--- src/rtl/c499_resp_misr.sv ---
// Response compactor for the key-locked c499 netlist: folds each valid output vector into a MISR and
// compares the final signature with a golden value. Optional abort support via C499_MISR_ABORT_EN.
module c499_resp_misr #(
    parameter int unsigned      WIDTH        = 32,
    parameter logic [WIDTH-1:0] POLY         = WIDTH'(32'h04C11DB7),
    parameter logic [WIDTH-1:0] SEED         = WIDTH'(32'hFFFFFFFF),
    parameter int unsigned      NUM_PATTERNS = 1024,
    parameter int unsigned      CNT_W        = 16
) (
    input  logic             clk,
    input  logic             rst,
    input  logic             start,
    input  logic             resp_valid,
    input  logic [WIDTH-1:0] resp_data,
    input  logic [WIDTH-1:0] golden_sig,
`ifdef C499_MISR_ABORT_EN
    input  logic             abort,
    output logic             aborted,
`endif
    output logic             busy,
    output logic             done,
    output logic             pass,
    output logic [WIDTH-1:0] signature,
    output logic [CNT_W-1:0] pattern_cnt
);

    localparam logic [CNT_W-1:0] LAST_CNT = CNT_W'(NUM_PATTERNS - 1);

    typedef enum logic [1:0] {
        IDLE = 2'd0,
        RUN  = 2'd1,
        DONE = 2'd2
    } state_t;

    state_t           state;
    logic [WIDTH-1:0] next_sig;
    logic             last_pattern;

    // Shift left, fold the outgoing MSB back through the polynomial taps, then mix in the response.
    always_comb begin
        next_sig = {signature[WIDTH-2:0], 1'b0}
                 ^ (signature[WIDTH-1] ? POLY : {WIDTH{1'b0}})
                 ^ resp_data;
    end

    assign last_pattern = resp_valid && (pattern_cnt == LAST_CNT);

    always_ff @(posedge clk) begin
        if (rst) begin
            state       <= IDLE;
            signature   <= SEED;
            pattern_cnt <= '0;
            busy        <= 1'b0;
            done        <= 1'b0;
            pass        <= 1'b0;
`ifdef C499_MISR_ABORT_EN
            aborted     <= 1'b0;
`endif
        end else begin
            case (state)
                IDLE, DONE: begin
                    if (start) begin
                        state       <= RUN;
                        signature   <= SEED;
                        pattern_cnt <= '0;
                        busy        <= 1'b1;
                        done        <= 1'b0;
                        pass        <= 1'b0;
`ifdef C499_MISR_ABORT_EN
                        aborted     <= 1'b0;
`endif
                    end
                end
                RUN: begin
`ifdef C499_MISR_ABORT_EN
                    // Abort beats a coincident final pattern: nothing is compacted.
                    if (abort) begin
                        state   <= DONE;
                        busy    <= 1'b0;
                        done    <= 1'b1;
                        pass    <= 1'b0;
                        aborted <= 1'b1;
                    end else begin
`else
                    begin
`endif
                        if (resp_valid) begin
                            signature   <= next_sig;
                            pattern_cnt <= pattern_cnt + CNT_W'(1);
                            if (last_pattern) begin
                                state <= DONE;
                                busy  <= 1'b0;
                                done  <= 1'b1;
                                pass  <= (next_sig == golden_sig);
                            end
                        end
                    end
                end
                default: begin
                    state <= IDLE;
                    busy  <= 1'b0;
                    done  <= 1'b0;
                    pass  <= 1'b0;
                end
            endcase
        end
    end

endmodule

--- config.mk ---
export PLATFORM = asap7
export DESIGN_NAME = c499_resp_misr
export DESIGN_NICKNAME = d
export VERILOG_FILES = /design/src/rtl/c499_resp_misr.sv
export SDC_FILE = /design/constraint.sdc
export NUM_CORES = 1
export LEC_CHECK = 0
export ABC_AREA = 1
export BUFFER_PORTS_ARGS = -buffer_cell BUFx4_ASAP7_75t_R
export CAP_MARGIN = 20
export CORE_ASPECT_RATIO = 1.2
export CORE_MARGIN = 2.5
export CORE_UTILIZATION = 38
export CORNER = TC
export CTS_CLUSTER_DIAMETER = 25
export DETAILED_ROUTE_END_ITERATION = 16
export GPL_ROUTABILITY_DRIVEN = 0
export PLACE_DENSITY = 0.58
export SLEW_MARGIN = 10
export SYNTH_ARGS = -nofsm -noshare
export SYNTH_HDL_FRONTEND = slang
export SYNTH_SLANG_ARGS = --single-unit
--- constraint.sdc ---
# times in ps, capacitances in fF
create_clock -name clk -period 369 [get_ports clk]
set_input_delay 18.45 -clock clk [delete_from_list [all_inputs] [get_ports clk]]
set_output_delay 18.45 -clock clk [all_outputs]
set_load 5 [all_outputs]
==> results_dict.tcl, run 1 <==
set metrics [dict create \
    dr.pass1.iters 4 \
    drtIter0Drc 84 \
    vias 3987 \
    syn_area_per_cell_sq_um 0.123 \
    power.density_nw_per_um2 5730 \
    ios 119 \
    cp.arrival_ps 370 \
    drive_gt1_frac 0.391 \
    tightest_slew_ps 72.6 \
    grtUsageTotal 0.0604 \
    drv_slew 0 \
    layout_common_cells "BUFx4 (123), NAND2x1 (80), INVx1 (71), DFFHQNx1 (51), XOR2x2 (50)" \
    p_leak_uw 0.0624 \
    hold_depth 3 \
    hold_violations 0 \
    wire_per_inst_um 2.23 \
    place_area_sq_um 67.9 \
    final_common_cell "BUFx4" \
    hold_end "state[0]" \
    cp-end-kind "register" \
    maxCapViolCount 0 \
    rsz0062_at_grt "false" \
    fp.dieH_um 18.1 \
    fmax_mhz 3140 \
    crit_fanout 32 \
    seq_area_frac_synth 0.274 \
    reg2reg_depth 7 \
    fillers 815 \
    ys_ff_latch 51 \
    ctsHtreeMaxLevel 2 \
    clk_latency_ps 60 \
    dp_hpwl_um 1190 \
    globalRouteOverflowTotal 0 \
    cts-hold-fix-buffers 2 \
    worstReg2RegEnd "pattern_cnt[2]" \
    clk_pin_slew_ps 30 \
    worstHoldStart "start" \
    ctsRootBufferMaster "BUFx4" \
    cts_tree "built" \
    diodes 0 \
    multiInputGateArea_sq_um 34.4 \
    crit-reg2reg-launch "state[0]" \
    first_global_vias 3821 \
    max_slew_margin 0.773 \
    post_cts_resized 0 \
    initial_utilization 0.394 \
    ant_nets 0 \
    timing.final.crit_share 0.862 \
    register_area_sq_um 14.9 \
    grt_pass1_wl_um 2150 \
    fp-row-count 47 \
    period_needed_ps 318 \
    clock_skew_ps 4.60 \
    total_power_uw 395 \
    fin_nets 624 \
    area_growth_pct 27.1 \
    cts_buffers 5 \
    crit_type "register to register" \
    tns_ps 0 \
    start_kind "register" \
    route.detailed.drc 0 \
    synth-main-ff-cell "DFFHQNx1" \
    vdd_drop_max_mv 2.22 \
    crit_required_ps 421 \
    wirelength_um 1450 \
    fp.dieW_um 15.9 \
    postCtsSetupBuffers 0 \
    grt_max_degree 33 \
    async_flop_share 0 \
    syn_area_sq_um 54.2 \
    syn_inst 441 \
    io_buffers 118 \
    design.core.area_sq_um 138 \
    via_per_inst 6.12 \
    cts_max_path_buffers 2 \
    fin_area_sq_um 68.9 \
    dieArea_sq_um 288 \
    yosysUniqueCellTypes 33 \
    yosys_warnings 1 \
    rrSetupSlack_ps 51 \
    synth_nets 509 \
    hold_path_class "input pin to register" \
    setup_violations 0 \
    outcome "finished clean" \
    cts_sinks 51 \
]
## sequential cells by signal (all words and copies together), names as in the netlist
name and flops:
signature 32, pattern_cnt 16, pass 1, state 1, done 1
## cells in the mapped netlist, drive strengths merged, types with 4 or more instances
cell	n	share of area
OAI21	7	0.015
OA211	4	0.0086
AO21	7	0.011
AOI21	12	0.026
NAND2	80	0.13
AO32	7	0.015
NAND3	6	0.018
INV	76	0.064
BUF	15	0.027
DFFHQN	51	0.27
OAI22	12	0.032
AND2	9	0.016
XNOR2	12	0.036
AO22	18	0.044
AND3	12	0.019
NOR2	44	0.072
XOR2	51	0.15
## routing by layer
metal / vias to the layer above / global-route usage / routed length [um]
M5: 0 / 0.0271 / 111
M7: - / 0 / 0
M3: 206 / 0.106 / 584
M6: 0 / 0 / 0
M1: 1617 / - / -
M2: 2096 / 0.129 / 578
M4: 68 / 0.0362 / 175
## worst max path at each step
stage              from              to  slack (ps)  depth (start not counted)
2_1_floorplan  state[0]    signature[8]          93                          9
3_3_place_gp   state[0]  pattern_cnt[2]          53                          7
3_5_place_dp   state[0]  pattern_cnt[2]          51                          7
4_1_cts        state[0]  pattern_cnt[4]          52                          7
5_1_grt        state[0]  pattern_cnt[2]          39                          7
6_report       state[0]  pattern_cnt[2]          51                          7
## per-stage QoR
step / instances / setup slack (ps) / hold WS [ps] / util
after floorplan: 441 / 93.0 / 40.8 / -
after global placement: 641 / 52.9 / 45.7 / 0.493
after detailed placement: 641 / 50.7 / 45.9 / 0.493
after CTS: 651 / 52.0 / 2.91 / 0.500
after global routing: 651 / 38.7 / 2.81 / 0.500
final: 651 / 51.0 / 4.05 / 0.500
## where the power goes
group,total (uW),internal (uW),switching [uW]
registers,173,168,4.45
logic,131,66.5,64.9
clock network,90.7,37.3,53.4
total,395,272,123
## worst max-delay path, stage by stage (launching register included)
cell and delay, ps:
DFFHQNx1 83, INVx4 14, AND3x1 38, INVx5 26
AND2x4 47, INVx3 45, AO21x1 26, AND3x1 24
## layout make-up
class,instances,area share
Timing Repair Buffer,123,0.182
Tap cell,94,0.0398
Inverter,76,0.0506
Sequential cell,51,0.216
Clock buffer,8,0.0118
Multi-Input combinational cell,299,0.500
## logic make-up (layout without fill, tap and decap cells)
group | count (synthesis) | count (layout) | share of synthesized area
AO/OA/AOI/OAI | 76 | 76 | 0.175
flip-flops | 51 | 51 | 0.274
buffers and inverters | 91 | 207 | 0.0906
AND/OR/NAND/NOR | 160 | 160 | 0.273
XOR/XNOR | 63 | 63 | 0.187
(Power assumes the default switching activity.)
==> inputs of run 2 (changes only) <==
Settings changed: CORE_UTILIZATION 38 to 50, PLACE_DENSITY 0.58 to 0.73, RECOVER_POWER set to 50.
==> results_dict.tcl, run 2 (same netlist as run 1, synthesis figures left out) <==
set metrics [dict create \
    outcome "finished clean" \
    design.core.area_sq_um 105 \
    register_area_sq_um 14.9 \
    fin_nets 624 \
    final_common_cell "BUFx4" \
    largest_reg_flops 32 \
    clock_skew_ps 4.88 \
    diodes 0 \
    fmax_mhz 3140 \
    drv_slew 0 \
    io_buffers 118 \
    wl_m4_um 162 \
    utilization 0.659 \
    globalRouteOverflowTotal 0 \
    maxCapViolCount 0 \
    ios 119 \
    grt_pass1_wl_um 2060 \
    top_regs "signature (32), pattern_cnt (16)" \
    clk_pin_slew_ps 30 \
    period_needed_ps 318 \
    hold_path_class "input pin to register" \
    start_kind "register" \
    route.detailed.drc 0 \
    hold_violations 0 \
    dieArea_sq_um 238 \
    crit_required_ps 429 \
    vias 3988 \
    first_global_vias 3865 \
    ctsHtreeMaxLevel 2 \
    cp-end-kind "register" \
    grtUsageTotal 0.0687 \
    drive_gt1_frac 0.391 \
    setup_violations 0 \
    cts_tree "built" \
    clk_latency_ps 61 \
    ant_nets 0 \
    cts_max_path_buffers 2 \
    wl_m3_um 610 \
    drtIter0Drc 90 \
    crit_fanout 32 \
    max_slew_margin 0.610 \
    total_power_uw 424 \
    cts_buffers 5 \
    multiInputGateArea_sq_um 34.4 \
    layout_common_cells "BUFx4 (123), NAND2x1 (80), INVx1 (71), DFFHQNx1 (51), XOR2x2 (50)" \
    via_per_inst 6.24 \
    wirelength_um 1360 \
    power.density_nw_per_um2 6150 \
    initial_utilization 0.518 \
    dr.pass1.iters 4 \
    top_register "signature" \
    crit_type "register to register" \
    fillers 598 \
    wl_m2_um 482 \
    fp.dieW_um 14.5 \
    tns_ps 0 \
    wire_per_inst_um 2.13 \
    grt_max_degree 33 \
    dp_hpwl_um 1120 \
    rsz0062_at_grt "false" \
    timing.final.crit_share 0.863 \
    vdd_drop_max_mv 2.55 \
    p_leak_uw 0.0630 \
    area_growth_pct 27.1 \
    cts_sinks 51 \
    ctsRootBufferMaster "BUFx4" \
    tightest_slew_ps 125 \
    postCtsSetupBuffers 0 \
    cp.arrival_ps 378 \
    fp.dieH_um 16.4 \
    fp-row-count 41 \
]
[run 2: changes by cell type in the layout (fill, tap and decap cells not counted)]
| cell | before | now |
|---|---|---|
| BUFx4f | 2 | 0 |
| BUFx10 | 0 | 1 |
| BUFx2 | 3 | 4 |
| BUFx24 | 0 | 1 |
| BUFx6f | 2 | 1 |
[run 2: where the power goes]
group | internal [uW] | switching (uW) | total [uW]
sequential | 168 | 4.90 | 173
clock | 65.6 | 55.0 | 121
combinational | 66.3 | 63.8 | 130
[run 2: final cells by class]
type / instances / share of cell area
Tap cell: 82 / 0.0347
Timing Repair Buffer: 123 / 0.181
Inverter: 76 / 0.0506
Multi-Input combinational cell: 299 / 0.500
Sequential cell: 51 / 0.216
Clock buffer: 8 / 0.0178
[run 2: repair_timing]
action                                  in CTS  in global routing
resized for setup                            0                  0
endpoints found under the setup margin       0                  0
hold buffers                                 2                  0
hold endpoints to repair                     6                  0
[run 2: path summary, 6_finish.rpt]
check,startpoint,endpoint,slack (ps),cells after the start
setup reg to reg,state[0],pattern_cnt[4],51,7
hold / removal,resp_valid,pattern_cnt[7],5,3
setup / recovery,state[0],pattern_cnt[4],51,7
hold reg to reg,pattern_cnt[3],pattern_cnt[3],58,1
[run 2: worst max-delay path, stage by stage, from the launching register on]
cell and delay, ps:
DFFHQNx1 84, INVx4 15, AND3x1 38, INVx5 26, AND2x4 46, INVx3 45
OAI22x1 21, OA211x2 39
[run 2: through the flow]
| stage | cell area, sq um | cells | hold WS [ps] | worst slack, ps |
|---|---|---|---|---|
| after floorplan | 54.2 | 441 | 40.8 | 93.0 |
| final | 68.9 | 639 | 5.09 | 50.6 |
| after CTS | 68.9 | 639 | 3.66 | 50.9 |
| after detailed placement | 67.5 | 629 | 46.5 | 50.3 |
| after global routing | 68.9 | 639 | 2.73 | 41.4 |
| after global placement | 67.5 | 629 | 45.8 | 52.1 |
[run 2: layer usage]
layer	global-route usage	part of all wire
M2	0.137	0.35
M3	0.130	0.45
M4	0.0393	0.12
M5	0.0307	0.076
M6	0	0
M7	0	0
==> inputs of run 3 (changes only) <==
Settings changed: RECOVER_POWER 50 to unset.
==> results_dict.tcl, run 3 (same netlist as run 1, synthesis figures left out) <==
set metrics [dict create \
    clk_latency_ps 61 \
    hold_violations 0 \
    globalRouteOverflowTotal 0 \
    grt_max_degree 33 \
    route.detailed.drc 0 \
    hold_end "pattern_cnt[7]" \
    rrSetupSlack_ps 50 \
    cp-end-kind "register" \
    sw_frac_of_total 0.292 \
    maxCapViolCount 0 \
    crit_required_ps 429 \
    setup_violations 0 \
    slowest_delay_ps 84 \
    dr.pass1.iters 4 \
    area_growth_pct 27.1 \
    wl_m3_um 611 \
    tightest_slew_ps 125 \
    cp.arrival_ps 379 \
    design.core.area_sq_um 105 \
    rsz0062_at_grt "false" \
    fmax_mhz 3130 \
    diodes 0 \
    p_leak_uw 0.0631 \
    layout_common_cells "BUFx4 (123), NAND2x1 (80), INVx1 (71), DFFHQNx1 (51), XOR2x2 (50)" \
    top_regs "signature (32), pattern_cnt (16)" \
    drtIter0Drc 90 \
    crit_fanout 32 \
    total_power_uw 424 \
    vias 3987 \
    reg2reg_depth 7 \
    vdd_drop_max_mv 2.55 \
    cts_sinks 51 \
    start_kind "register" \
    timing.final.crit_share 0.865 \
    largest_reg_flops 32 \
    cts_max_path_buffers 2 \
    p_switching_uw 124 \
    intPower_uw 300 \
    wl_m4_um 162 \
    wirelength_um 1360 \
    fp.dieH_um 16.4 \
    comb_power_share 0.307 \
    final_cells 639 \
    worst_path_max_delay_cell "DFFHQNx1" \
    final_common_cell "BUFx4" \
    pwr-share-clk 0.284 \
    fp.dieW_um 14.5 \
    grtUsageTotal 0.0687 \
    postCtsSetupBuffers 0 \
    crit-reg2reg-launch "state[0]" \
    clock_skew_ps 4.86 \
    first_global_vias 3865 \
    ctsRootBufferMaster "BUFx4" \
    cts_tree "built" \
    dp_hpwl_um 1120 \
    drive_gt1_frac 0.391 \
    cts_buffers 5 \
    clk_pin_slew_ps 30 \
    fp-row-count 41 \
    hold_path_class "input pin to register" \
    initial_utilization 0.518 \
    fin_nets 624 \
    cp_cell_sequence "INVx4 -> AND3x1 -> INVx5 -> AND2x4 -> INVx3 -> OAI22x1 -> OA211x2" \
    tns_ps 0 \
    top_register "signature" \
    drv_slew 0 \
    outcome "finished clean" \
    dp.cells 629 \
    dieArea_sq_um 238 \
    period_needed_ps 319 \
    io_buffers 118 \
    ios 119 \
    ant_nets 0 \
    worstReg2RegEnd "pattern_cnt[4]" \
    seqPwrFrac 0.409 \
    via_per_inst 6.24 \
    max_slew_margin 0.610 \
    hold_depth 3 \
    wire_per_inst_um 2.13 \
    crit_type "register to register" \
    wl_m2_um 483 \
    worstHoldStart "resp_valid" \
    ctsHtreeMaxLevel 2 \
    power.density_nw_per_um2 6150 \
    grt_pass1_wl_um 2060 \
]
-- run 3: per-layer routing --
layer | up-vias | part of all wire | track usage
M4 | 67 | 0.12 | 0.0393
M7 | - | 0 | 0
M1 | 1617 | - | -
M6 | 0 | 0 | 0
M3 | 233 | 0.45 | 0.130
M5 | 0 | 0.076 | 0.0307
M2 | 2070 | 0.36 | 0.137
-- run 3: worst max-delay path, delay by kind of cell, from the launching register on --
family | cells | cell delay (ps)
AO/OA/AOI/OAI | 2 | 60
buffers and inverters | 3 | 86
AND/OR/NAND/NOR | 2 | 84
flip-flops | 1 | 84
-- run 3: power by group through the flow --
stage | clock, uW | combinational, uW | sequential, uW
2_1_floorplan | 0 | 95.8 | 179
3_3_place_gp | 0 | 130 | 180
3_5_place_dp | 0 | 130 | 180
4_1_cts | 121 | 131 | 173
5_1_grt | 126 | 136 | 173
6_report | 121 | 130 | 173
-- run 3: repair_timing --
item | CTS | global route
endpoints found under the hold margin | 6 | 0
resized for setup | 0 | 0
hold buffers | 2 | 0
-- run 3: stage by stage --
step                      setup slack (ps)  hold slack (ps)   util  instance area, sq um
after floorplan                       93.0             40.8      -                  54.2
after global placement                52.1             45.8  0.646                  67.5
after detailed placement              50.3             46.5  0.646                  67.5
after CTS                             50.9             3.66  0.659                  68.9
after global routing                  40.7             2.73  0.659                  68.9
final                                 49.8             5.07  0.659                  68.9
-- run 3: worst max-delay path by stage --
stage	end	startpoint	cells after the start
final	pattern_cnt[4]	state[0]	7
after global placement	pattern_cnt[2]	state[0]	7
after CTS	pattern_cnt[4]	state[0]	7
after floorplan	signature[8]	state[0]	9
after detailed placement	pattern_cnt[2]	state[0]	7
after global routing	pattern_cnt[4]	state[0]	7
-- run 3: area by class of cell --
type	count	area, sq um
sequential	51	14.9
inverter	76	3.48
multi-input combinational	299	34.4
timing repair buffer	123	12.5
clock buffer	8	1.22
tap	82	2.39
fill	600	35.7
